**src/rtl/treino_pkg.sv**
```systemverilog
// Shared types and constants for the perceptron epoch-loop controller.
// Sizes, fp16 constants and the controller state encoding live here.
package treino_pkg;

  localparam int TAM_DEF        = 16;
  localparam int N_AMOSTRAS_DEF = 4;

  localparam logic [15:0] FP16_ZERO  = 16'h0000;
  localparam logic [15:0] FP16_NZERO = 16'h8000;
  localparam logic [15:0] FP16_ONE   = 16'h3C00;
  localparam logic [15:0] FP16_HALF  = 16'h3800;

  typedef enum logic [2:0] {
    IDLE,
    ISSUE,
    WAIT,
    CHECK,
    DONE
  } state_e;

endpackage

```
**src/rtl/fp16_igual.sv**
```systemverilog
// Combinational fp16 equality: bit-identical or both zero (any sign) match.
// A NaN on either side never matches, not even an identical NaN.
module fp16_igual
  import treino_pkg::*;
(
  input  logic [15:0] a_i,
  input  logic [15:0] b_i,
  output logic        igual_o
);

  logic a_nan, b_nan, a_zero, b_zero;

  assign a_nan  = (a_i[14:10] == 5'h1F) && (a_i[9:0] != 10'h000);
  assign b_nan  = (b_i[14:10] == 5'h1F) && (b_i[9:0] != 10'h000);
  assign a_zero = (a_i == FP16_ZERO) || (a_i == FP16_NZERO);
  assign b_zero = (b_i == FP16_ZERO) || (b_i == FP16_NZERO);

  assign igual_o = !a_nan && !b_nan && ((a_i == b_i) || (a_zero && b_zero));

endmodule

```
**src/rtl/treino_ctrl.sv**
```systemverilog
// Epoch-loop controller around the perceptron epoch stage: launches epochs,
// feeds back updated weights and stops on convergence or the epoch limit.
module treino_ctrl
  import treino_pkg::*;
#(
  parameter int          TAM        = TAM_DEF,
  parameter int          N_AMOSTRAS = N_AMOSTRAS_DEF,
  parameter int          MAX_EPOCAS = 32,
  parameter logic [15:0] W_INIT     = FP16_ONE,
  localparam int         EPW        = $clog2(MAX_EPOCAS + 1),
  localparam int         ERW        = $clog2(N_AMOSTRAS + 1)
) (
  input  logic                            clk,
  input  logic                            reset,
  input  logic                            start,
  input  logic [N_AMOSTRAS-1:0][TAM-1:0]  d,
  output logic                            ep_start,
  output logic [TAM-1:0]                  ep_w0,
  output logic [TAM-1:0]                  ep_w1,
  output logic [TAM-1:0]                  ep_w2,
  input  logic                            ep_done,
  input  logic [N_AMOSTRAS-1:0][TAM-1:0]  ep_result,
  input  logic [TAM-1:0]                  ep_w0_new,
  input  logic [TAM-1:0]                  ep_w1_new,
  input  logic [TAM-1:0]                  ep_w2_new,
  output logic [TAM-1:0]                  w0,
  output logic [TAM-1:0]                  w1,
  output logic [TAM-1:0]                  w2,
  output logic [EPW-1:0]                  epocas,
  output logic [ERW-1:0]                  erros,
  output logic                            busy,
  output logic                            done,
  output logic                            convergiu
);

  localparam logic [EPW-1:0] MAX_EP = EPW'(MAX_EPOCAS);
  localparam logic [TAM-1:0] W0     = TAM'(W_INIT);

  state_e                          state_q, state_d;
  logic [TAM-1:0]                  w0_q, w0_d, w1_q, w1_d, w2_q, w2_d;
  logic [EPW-1:0]                  epocas_q, epocas_d;
  logic [ERW-1:0]                  erros_q, erros_d, n_erros;
  logic [N_AMOSTRAS-1:0][TAM-1:0]  res_q, res_d;
  logic                            conv_q, conv_d;
  logic [N_AMOSTRAS-1:0]           igual;

  for (genvar i = 0; i < N_AMOSTRAS; i++) begin : g_cmp
    fp16_igual u_cmp (
      .a_i     (res_q[i]),
      .b_i     (d[i]),
      .igual_o (igual[i])
    );
  end

  always_comb begin
    n_erros = '0;
    for (int i = 0; i < N_AMOSTRAS; i++) begin
      if (!igual[i]) n_erros = n_erros + ERW'(1);
    end
  end

  // NOTE: every signal gets its hold value first so no path through the case leaves one unassigned (no latches).
  always_comb begin
    state_d  = state_q;
    w0_d     = w0_q;
    w1_d     = w1_q;
    w2_d     = w2_q;
    epocas_d = epocas_q;
    erros_d  = erros_q;
    res_d    = res_q;
    conv_d   = conv_q;
    unique case (state_q)
      IDLE, DONE: begin
        if (start) begin
          state_d  = ISSUE;
          w0_d     = W0;
          w1_d     = W0;
          w2_d     = W0;
          epocas_d = '0;
          erros_d  = '0;
          conv_d   = 1'b0;
        end
      end
      ISSUE: state_d = WAIT;
      WAIT: begin
        if (ep_done) begin
          res_d   = ep_result;
          w0_d    = ep_w0_new;
          w1_d    = ep_w1_new;
          w2_d    = ep_w2_new;
          if (epocas_q < MAX_EP) epocas_d = epocas_q + EPW'(1);
          state_d = CHECK;
        end
      end
      CHECK: begin
        erros_d = n_erros;
        if (n_erros == '0) begin
          state_d = DONE;
          conv_d  = 1'b1;
        end else if (epocas_q == MAX_EP) begin
          state_d = DONE;
        end else begin
          state_d = ISSUE;
        end
      end
      default: state_d = IDLE;
    endcase
  end

  // NOTE: sequential state uses non-blocking assignments so all registers update together at the edge.
  always_ff @(posedge clk) begin
    if (reset) begin
      state_q  <= IDLE;
      w0_q     <= W0;
      w1_q     <= W0;
      w2_q     <= W0;
      epocas_q <= '0;
      erros_q  <= '0;
      // NOTE: the result register is small and feeds the comparators, so it is reset to keep erros well defined.
      res_q    <= '0;
      conv_q   <= 1'b0;
    end else begin
      state_q  <= state_d;
      w0_q     <= w0_d;
      w1_q     <= w1_d;
      w2_q     <= w2_d;
      epocas_q <= epocas_d;
      erros_q  <= erros_d;
      res_q    <= res_d;
      conv_q   <= conv_d;
    end
  end

  assign ep_start  = (state_q == ISSUE);
  assign busy      = (state_q == ISSUE) || (state_q == WAIT) || (state_q == CHECK);
  assign done      = (state_q == DONE);
  assign convergiu = conv_q;
  assign ep_w0     = w0_q;
  assign ep_w1     = w1_q;
  assign ep_w2     = w2_q;
  assign w0        = w0_q;
  assign w1        = w1_q;
  assign w2        = w2_q;
  assign epocas    = epocas_q;
  assign erros     = erros_q;

endmodule

```
**config.mk**
```make
export PLATFORM = ihp-sg13g2
export DESIGN_NAME = treino_ctrl
export DESIGN_NICKNAME = d
export VERILOG_FILES = /design/src/rtl/treino_pkg.sv /design/src/rtl/fp16_igual.sv /design/src/rtl/treino_ctrl.sv
export SDC_FILE = /design/constraint.sdc
export NUM_CORES = 1
export LEC_CHECK = 0
export BUFFER_PORTS_ARGS = -buffer_cell sg13g2_buf_2
export CORE_MARGIN = 20
export CORE_UTILIZATION = 51
export CTS_CLUSTER_DIAMETER = 60
export CTS_CLUSTER_SIZE = 7
export DETAILED_ROUTE_END_ITERATION = 10
export PLACE_DENSITY = 0.95
export SLEW_MARGIN = 20
export SYNTH_ARGS = -nofsm -noshare
export SYNTH_HDL_FRONTEND = slang
export SYNTH_SLANG_ARGS = --single-unit
```
**constraint.sdc**
```tcl
create_clock -name clk -period 1.6 [get_ports clk]
set_input_delay 0.24 -clock clk [delete_from_list [all_inputs] [get_ports clk]]
set_output_delay 0.24 -clock clk [all_outputs]
set_load 0.02 [all_outputs]
```
# Word level (Yosys, flattened, before mapping)
# Cells that the tools add are included.
# word_totals
register_bits,125
input_bits,180
output_inout_bits,109
elab_cells,139
# op_classes
add_sub_neg,4
n_lt_le_gt_ge,1
n_eq_ne,29
muxes,25
reduce_logical,69
# ops
cell,n
$eq 16x16->1 const B,8
$logic_not 16->1,8
$pmux 16 s2,3
$reduce_bool 10->1,8
$eq 16x16->1,4
$mux 16,4
$eq 5x5->1 const B,8
$mux 3,8
$logic_and 1x1->1,20
$mux 6,3
$logic_or 1x1->1,14
$pmux 3 s4,1
$pmux 6 s2,1
$add 3x1->3 const B,3
$logic_not 1->1,8
$ne 2x2->1 const B,4
$add 6x1->6 const B,1
$eq 3x2->1 const B,2
$eq 6x6->1 const B,1
$logic_not 3->1,2
$lt 6x6->1 const B,1
$pmux 3 s2,1
$reduce_and 2->1,3
$reduce_and 3->1,2
7 further kinds,10

# Longest topological paths before layout
# Gate-level depths: netlist of the first run.
# depth
word_depth,15
ltp_mapped,8
mapped_depth_nobuf,7

# Hierarchy
# A second synthesis of the first run with hierarchy kept.
# unflattened
cells_unflattened,735
area_unflattened_um2,11851.9
# by_module_without_submodules
module,n_inst,cells_per_inst,area_each_um2,seq_area_each_um2
treino_ctrl,1,587,9994.1,6123.6
fp16_igual,4,37,464.4,0.0

# Worst setup path before layout of the first run
# No wires, ideal clock.
# synth_path
kind,input-to-reg
startpoint,in d[41] in the netlist's numbering
endpoint,reg state_q[0]
setup_time_ns,0.126
t_arrival_ns,1.112
required_ns,1.474
path_slack_ns,0.362
stages,8
n_path_buf,1
path_cell_list,nor4_1 nand3_1 nor3_2 o21ai_1 buf_4 nor4_2 or3_1 a21oi_1
# synth_via
elab_chain_cells,11
word_cells_on_any_way,17
cone_classes,add/sub: 1; eq/ne: 2; mux: 4; reduce/logical: 10
# synth_rtl
item,line_no,source
start: declaration,treino_ctrl.sv:16,"input logic [N_AMOSTRAS-1:0][TAM-1:0] d,"
"$eq 16x16->1, or another cell as far along",fp16_igual.sv:16,assign b_zero = (b_i == FP16_ZERO) || (b_i == FP16_NZERO);
$logic_or 1x1->1 or $logic_and 1x1->1 (tied branches),"fp16_igual.sv:16, fp16_igual.sv:14",
$logic_and 1x1->1 or $logic_not 1->1 (tied branches),fp16_igual.sv:18,assign igual_o = !a_nan && !b_nan && ((a_i == b_i) || (a_zero && b_zero));
$logic_or 1x1->1 or $logic_and 1x1->1 (tied branches),fp16_igual.sv:18,
$logic_and 1x1->1 (*),fp16_igual.sv:18,
$mux 3 (*),treino_ctrl.sv:58,if (!igual[i]) n_erros = n_erros + ERW'(1);
$add 3x1->3,treino_ctrl.sv:58,
$mux 3 (*),treino_ctrl.sv:58,
$logic_not 3->1 (*),treino_ctrl.sv:97,if (n_erros == '0) begin
$mux 3 (*),treino_ctrl.sv:97,
$pmux 3 s4 (*),treino_ctrl.sv:72,unique case (state_q)
end signal: assignment,treino_ctrl.sv:123,state_q <= state_d;
end: declaration,treino_ctrl.sv:39,"state_e state_q, state_d;"
# Mark *: on every way between the ends. The rest lies on a longest branch, timed or not.
# A chain may end at the register's enable or synchronous reset.

# Worst setup path after layout of the first run
# layout_path
startpoint,reg res_q[59] in the netlist's numbering
endpoint,"reg erros_q[1], in the netlist erros[1]"
# layout_via
elab_chain_cells,7
word_cells_on_any_way,13
cone_classes,eq/ne: 3; mux: 2; reduce/logical: 8
# layout_rtl
item,line_no,source
start: declaration,treino_ctrl.sv:43,"logic [N_AMOSTRAS-1:0][TAM-1:0] res_q, res_d;"
start signal: assignment,treino_ctrl.sv:129,res_q <= res_d;
"$eq 16x16->1, or another cell as far along",fp16_igual.sv:15,assign a_zero = (a_i == FP16_ZERO) || (a_i == FP16_NZERO);
$logic_or 1x1->1 or $logic_and 1x1->1 (tied branches),"fp16_igual.sv:15, fp16_igual.sv:13",
$logic_and 1x1->1 or $logic_not 1->1 (tied branches),fp16_igual.sv:18,
$logic_or 1x1->1 or $logic_and 1x1->1 (tied branches),fp16_igual.sv:18,
$logic_and 1x1->1 (*),fp16_igual.sv:18,
$mux 3 (*),treino_ctrl.sv:58,
$pmux 3 s2 (*),treino_ctrl.sv:72,
end signal: assignment,treino_ctrl.sv:128,erros_q <= erros_d;
end: declaration,treino_ctrl.sv:42,"logic [ERW-1:0] erros_q, erros_d, n_erros;"
# Marks and branches as above.

==> results of run 1 <==
==> per-stage QoR <==
stage | setup slack [ns] | std cells | TNS, ns
global route | -0.0184 | 1212 | -0.0184
CTS | 0.115 | 1209 | 0
detailed placement | 0.0450 | 1157 | 0
floorplan | 0.362 | 894 | 0
global placement | 0.0769 | 1157 | 0
finish | 0.0827 | 1212 | 0
==> flip-flops by register name, summed over array words and instances (netlist names) <==
signal / count
res_q: 64
ep_w0: 16
ep_w1: 16
ep_w2: 16
epocas: 6
erros: 3
state_q: 3
convergiu: 1
==> final cells by class <==
| type | count | area [sq um] | area share |
|---|---|---|---|
| sequential | 125 | 6120 | 0.362 |
| multi-input combinational | 548 | 5180 | 0.306 |
| timing repair buffer | 360 | 3160 | 0.187 |
| clock buffer | 49 | 1500 | 0.0890 |
| tie | 125 | 907 | 0.0537 |
| clock inverter | 3 | 16.3 | 0.000966 |
| inverter | 2 | 10.9 | 0.000644 |
==> synthesized netlist by cell type (7+ instances only) <==
| cell type | instances |
|---|---|
| buf_1 | 83 |
| nand2_1 | 197 |
| nor4_1 | 30 |
| nand3_1 | 63 |
| a21oi_1 | 108 |
| nand4_1 | 21 |
| nor2_1 | 17 |
| o21ai_1 | 8 |
| and2_1 | 7 |
| xnor2_1 | 69 |
| dfrbpq_1 | 125 |
| buf_2 | 9 |
==> cells by family (layout without fill, tap and decap cells) <==
| logic type | Yosys count | after routing |
|---|---|---|
| other cells | 1 | 125 |
| compound gates | 117 | 117 |
| buf+inv | 96 | 414 |
| flops | 125 | 125 |
| simple gates | 360 | 360 |
| xor+xnor | 71 | 71 |
==> power breakdown <==
| part | switching (W) | internal (W) |
|---|---|---|
| sequential | 0.0000729 | 0.00437 |
| clock | 0.00117 | 0.00296 |
| combinational | 0.000478 | 0.000343 |
==> metal layers <==
| layer | vias up | wire (um) | track usage |
|---|---|---|---|
| Metal3 | 250 | 12000 | 0.150 |
| Metal4 | 2 | 1360 | 0.00180 |
| Metal5 | - | 17 | 0 |
| Metal2 | 3136 | 19400 | 0.324 |
| Metal1 | 3435 | - | - |
==> path summary, 6_finish.rpt <==
kind	slack (ns)	start	cells after the start	to
worst min register to register	0.29	convergiu$_SDFFE_PP0P_	2	convergiu$_SDFFE_PP0P_
worst min-delay path	0.05	ep_result[8]	3	res_q[8]$_SDFFE_PP0P_
worst max-delay path	0.08	res_q[59]$_SDFFE_PP0P_	9	erros[1]$_SDFFE_PP0P_
worst max register to register	0.08	res_q[59]$_SDFFE_PP0P_	9	erros[1]$_SDFFE_PP0P_
==> timing repair <==
item,CTS,global route
setup endpoints to repair,0,4
hold buffers,0,0
setup buffers,0,3
hold endpoints to repair,0,0
gates resized for setup,0,1
==> critical path, cell delays in order, from the launching register on <==
cell and delay [ns]:
dfrbpq_1 0.22, xnor2_1 0.12, nand4_1 0.19, nor4_1 0.28
o21ai_1 0.10, buf_4 0.10, buf_1 0.07, or3_2 0.17
nand4_1 0.07, o21ai_1 0.07
==> flow_summary.rst, run 1 <==
.. list-table::
   :header-rows: 1

   * - Metric
     - Value
   * - Horiz. Die Dim
     - 194 um
   * - Data arrival time at the worst-slack endpoint
     - 1.76 ns
   * - Main synth FF type
     - dfrbpq_1
   * - Most common cell after layout, fill and taps aside
     - buf_2
   * - Worst Hold Slack
     - between 0.04 and 0.05 ns
   * - Worst Path Required
     - roughly 1.8 ns
   * - Critical path startpoint category
     - flip-flop
   * - Fraction of final layout cells with drive strength greater than 1
     - 0.291
   * - Fraction of the mapped netlist area in compound gates
     - 0.0885
   * - Synth area leader
     - dfrbpq_1
   * - I/O pins
     - between 200 and 300
   * - Overall routing resource usage
     - 0.114
   * - Antenna violation net count after detailed routing
     - 0
   * - Synthesized area
     - 0.0120 sq mm
   * - Count of nets after finishing
     - about 1.4k
   * - Top cells by area in the synthesized netlist
     - dfrbpq_1, nand2_1, xnor2_1
   * - Max-cap viol count
     - 0
   * - Worst vdd rail ir drop
     - approximately 12 mV
   * - Number of filler cells placed in the layout
     - 953
   * - Portion of synthesized cell area occupied by the leading cell type
     - 0.509
   * - Class of the most critical setup path
     - reg2reg
   * - Relative slew slack
     - 0.839
   * - Starting utilization of the core area
     - 0.533
   * - 1st-pass router iterations
     - 4
   * - Via count of the first global-routing pass
     - 6718
   * - Total Routed Length
     - approximately 33 mm
   * - Worst clock skew on the final layout
     - 0.00414 ns
   * - Total power density per cell area
     - 556 mW/mm^2
   * - Placed Area
     - 0.0153 sq mm
   * - Full die area
     - between 0.03 and 0.04 sq mm
   * - Leakage power
     - slightly below 500 nW
   * - Clock tree root driver cell
     - buf_8
   * - Htree depth
     - 5
   * - Final hold vios
     - 0
   * - Pins over their fanout limit
     - 1
   * - Number of max-slew violations in the final report
     - 0
   * - DRC violations left
     - 0
   * - Multiplexer share of the synthesized area
     - 0
   * - Clock buffer count from CTS
     - slightly below 50
   * - Pin count of the biggest net entering global routing
     - 17
   * - Number of vias after detailed routing
     - approximately 6.8k
   * - Highest fanout seen on the critical path
     - 4
   * - Number of distinct library cell variants in the gate-level netlist after synthesis
     - 28
   * - Total of flip-flops plus latches after synthesis
     - roughly 130
   * - Number of warnings reported in the yosys synthesis log
     - 1
   * - Hold Path Class
     - in2reg
   * - Run status
     - complete, but fails checks
   * - Nature of the critical path endpoint
     - flip-flop
   * - GP Congestion
     - about 0.57
   * - Initial antenna violation count
     - 0
   * - CTS clock-pin slew for the worst setup and hold paths
     - ~0.03 ns
   * - Total power
     - around 0.0094 W
   * - Count of mapped cells out of synthesis
     - between 700 and 800
   * - Share of synthesized area occupied by flip-flops and latches
     - 0.509
   * - Final core utilization
     - 0.748
   * - Port-buffer cells
     - ~290
   * - Max Root-Sink Buffers
     - 3
   * - TritonCTS clock tree
     - built
   * - Highest clock rate
     - 0.659 GHz
   * - Area Growth Syn to Fin
     - 40.5%
   * - Post-route cell area
     - roughly 0.017 sq mm
   * - Dominant combinational cell family by area after synthesis
     - simple AND/OR/NAND/NOR gates
   * - Tap cells
     - 0
   * - Global-route wire length before repair
     - around 48 mm
   * - Minimum clock period after layout
     - between 1.5 and 2 ns
   * - Average wire length per cell after detail routing
     - 27.0 um
   * - Commonest cells after routing, fill and taps aside
     - buf_2, nand2_1, dfrbpq_1, tiehi, a21oi_1
   * - Worst Tran Pin Value
     - around 0.4 ns
   * - Placed wire-length estimate
     - between 20 and 30 mm
   * - Number of antenna cells inserted
     - 0
   * - Y dimension of the die
     - just under 200 um
   * - Vias per std cell
     - 5.63
   * - Clock sink count
     - between 100 and 150
   * - Portion of the clock cycle consumed by the worst path in the final layout
     - 0.948
   * - Setup Viol. Count Final
     - 0
   * - Detailed Route Iter0 Violations
     - around 550
   * - Placeable Area
     - 0.0226 sq mm
   * - Xor/xnor share of the synthesized area
     - 0.0857
   * - Violated checks
     - max-fanout violations
   * - Syn Area/Cell
     - around 16 sq um
   * - Later-pin clock latency in the skew report
     - 0.36 ns
   * - Total congestion overflow after global routing
     - 0
   * - Basic-gate share of the synthesized area counting and, or, nand and nor cells
     - 0.256
   * - Site row count
     - 39
Power figures use the tool's default switching activity.
==> run 2: changes to the inputs <==
--- a/config.mk
+++ b/config.mk
@@ -6,7 +6,6 @@
 export NUM_CORES = 1
 export LEC_CHECK = 0
 export BUFFER_PORTS_ARGS = -buffer_cell sg13g2_buf_2
-export CORE_MARGIN = 20
 export CORE_UTILIZATION = 51
 export CTS_CLUSTER_DIAMETER = 60
 export CTS_CLUSTER_SIZE = 7
==> flow_summary.rst, run 2 (synthesized netlist as in run 1, its figures left out) <==
.. list-table::
   :header-rows: 1

   * - Metric
     - Value
   * - Number of flip-flops in the largest register
     - 64
   * - Number of buffers inserted for hold repair after clock tree synthesis
     - 0
   * - Worst Hold Slack
     - around 0.044 ns
   * - Commonest cells after routing, fill and taps aside
     - buf_2, nand2_1, dfrbpq_1, tiehi, a21oi_1
   * - Later-pin clock latency in the skew report
     - roughly 0.36 ns
   * - TritonCTS clock tree
     - built
   * - Highest clock rate
     - ~0.67 GHz
   * - Global-route wire length before repair
     - about 48 mm
   * - Clock tree root driver cell
     - buf_8
   * - Total power density per cell area
     - around 560 mW/mm^2
   * - Relative slew slack
     - 0.844
   * - Antenna violation net count after detailed routing
     - 0
   * - Initial antenna violation count
     - 0
   * - Highest fanout seen on the critical path
     - 5
   * - Overall routing resource usage
     - 0.118
   * - Number of max-slew violations in the final report
     - 0
   * - Starting utilization of the core area
     - 0.520
   * - Setup Viol. Count Final
     - 0
   * - Max Root-Sink Buffers
     - 3
   * - Data arrival time at the worst-slack endpoint
     - 1.72 ns
   * - Y dimension of the die
     - 189 um
   * - Worst Path Required
     - between 1.5 and 2 ns
   * - Clock buffer count from CTS
     - between 40 and 50
   * - Vias per std cell
     - ~5.7
   * - Placeable Area
     - 0.0232 sq mm
   * - Area Growth Syn to Fin
     - 40.6%
   * - GP Congestion
     - ~0.57
   * - Portion of the clock cycle consumed by the worst path in the final layout
     - 0.927
   * - Cells resized by post-CTS repair
     - 0
   * - Number of antenna cells inserted
     - 0
   * - Nature of the critical path endpoint
     - flip-flop
   * - Total congestion overflow after global routing
     - 0
   * - Count of nets after finishing
     - about 1.4k
   * - Hold Path Class
     - in2reg
   * - Average wire length per cell after detail routing
     - between 20 and 30 um
   * - Final core utilization
     - 0.731
   * - Detailed Route Iter0 Violations
     - between 400 and 500
   * - Tap cells
     - 0
   * - Largest stage delay on the critical path
     - about 0.25 ns
   * - Most common cell after layout, fill and taps aside
     - buf_2
   * - CTS clock-pin slew for the worst setup and hold paths
     - 0.02 ns
   * - Htree depth
     - 5
   * - Slowest cell on crit path
     - o21ai_1
   * - Site row count
     - 40
   * - Number of vias after detailed routing
     - between 6k and 7k
   * - Final non-filler cell total
     - around 1.2k
   * - Worst Tran Pin Value
     - 0.390 ns
   * - Total Routed Length
     - between 30 and 40 mm
   * - Final hold vios
     - 0
   * - I/O pins
     - about 290
   * - Biggest register
     - res_q
   * - Total power
     - between 0.009 and 0.01 W
   * - Fraction of final layout cells with drive strength greater than 1
     - 0.295
   * - Minimum clock period after layout
     - 1.48 ns
   * - Setup repair after global routing missed its margin
     - false
   * - Placed wire-length estimate
     - ~26 mm
   * - Critical path startpoint category
     - flip-flop
   * - Run status
     - complete, but fails checks
   * - Number of cells in the design after placement
     - 1156
   * - Port-buffer cells
     - about 290
   * - Full die area
     - ~0.036 sq mm
   * - Class of the most critical setup path
     - reg2reg
   * - Worst path cell trace
     - xnor2_1, nand4_1, nor4_1, o21ai_1, nor4_2, or3_1, a21oi_1
   * - Max-cap viol count
     - 0
   * - Violated checks
     - max-fanout violations
   * - Final sum of negative setup slack
     - 0 ns
   * - Via count of the first global-routing pass
     - ~6.8k
   * - DRC violations left
     - 0
   * - Horiz. Die Dim
     - approximately 190 um
   * - Pin count of the biggest net entering global routing
     - 17
   * - Clock sink count
     - 125
   * - Worst vdd rail ir drop
     - between 10 and 15 mV
   * - Pins over their fanout limit
     - 1
   * - 1st-pass router iterations
     - 5
   * - Buffer count from post-CTS setup fixing
     - 0
   * - Leakage power
     - 510 nW
   * - Worst clock skew on the final layout
     - roughly 0.005 ns
run 2: metal layers:
| metal | up-vias | GRT usage | wire, um |
|---|---|---|---|
| Metal3 | 259 | 0.153 | 11900 |
| Metal1 | 3445 | - | - |
| Metal2 | 3231 | 0.338 | 19000 |
| Metal5 | - | 0 | 7 |
| Metal4 | 2 | 0.00377 | 1480 |
run 2: path summary, 6_finish.rpt:
check	start	end	slack [ns]	cells after the start
max reg2reg	res_q[35]$_SDFFE_PP0P_	state_q[0]$_SDFFE_PP0P_	0.12	7
max	res_q[35]$_SDFFE_PP0P_	state_q[0]$_SDFFE_PP0P_	0.12	7
min	ep_w1_new[3]	ep_w1[3]$_SDFFE_PP0P_	0.04	3
min reg2reg	convergiu$_SDFFE_PP0P_	convergiu$_SDFFE_PP0P_	0.29	2
run 2: per-stage QoR:
step,setup WS (ns),area [sq um]
6_report,0.117,16900
5_1_grt,0.00866,16900
4_1_cts,0.125,16900
3_5_place_dp,0.0385,15400
3_3_place_gp,0.0706,15400
2_1_floorplan,0.362,12900
run 2: power by group:
part           internal (W)  switching (W)
sequential          0.00437      0.0000751
combinational      0.000349       0.000479
clock               0.00296        0.00118
total               0.00768        0.00174
run 2: cell type report:
| cell class | instances | area [sq um] |
|---|---|---|
| Fill cell | 1048 | 6240 |
| Clock buffer | 49 | 1500 |
| Tie cell | 125 | 907 |
| Inverter | 2 | 10.9 |
| Clock inverter | 3 | 16.3 |
| Timing Repair Buffer | 358 | 3180 |
| Multi-Input combinational cell | 548 | 5170 |
| Sequential cell | 125 | 6120 |
run 2: critical path, delay by kind of cell (launching register included):
kind / cells / cell delay, ns
AND/OR/NAND/NOR: 4 / 0.70
AO/OA/AOI/OAI: 2 / 0.30
flip-flops: 1 / 0.22
XOR/XNOR: 1 / 0.12
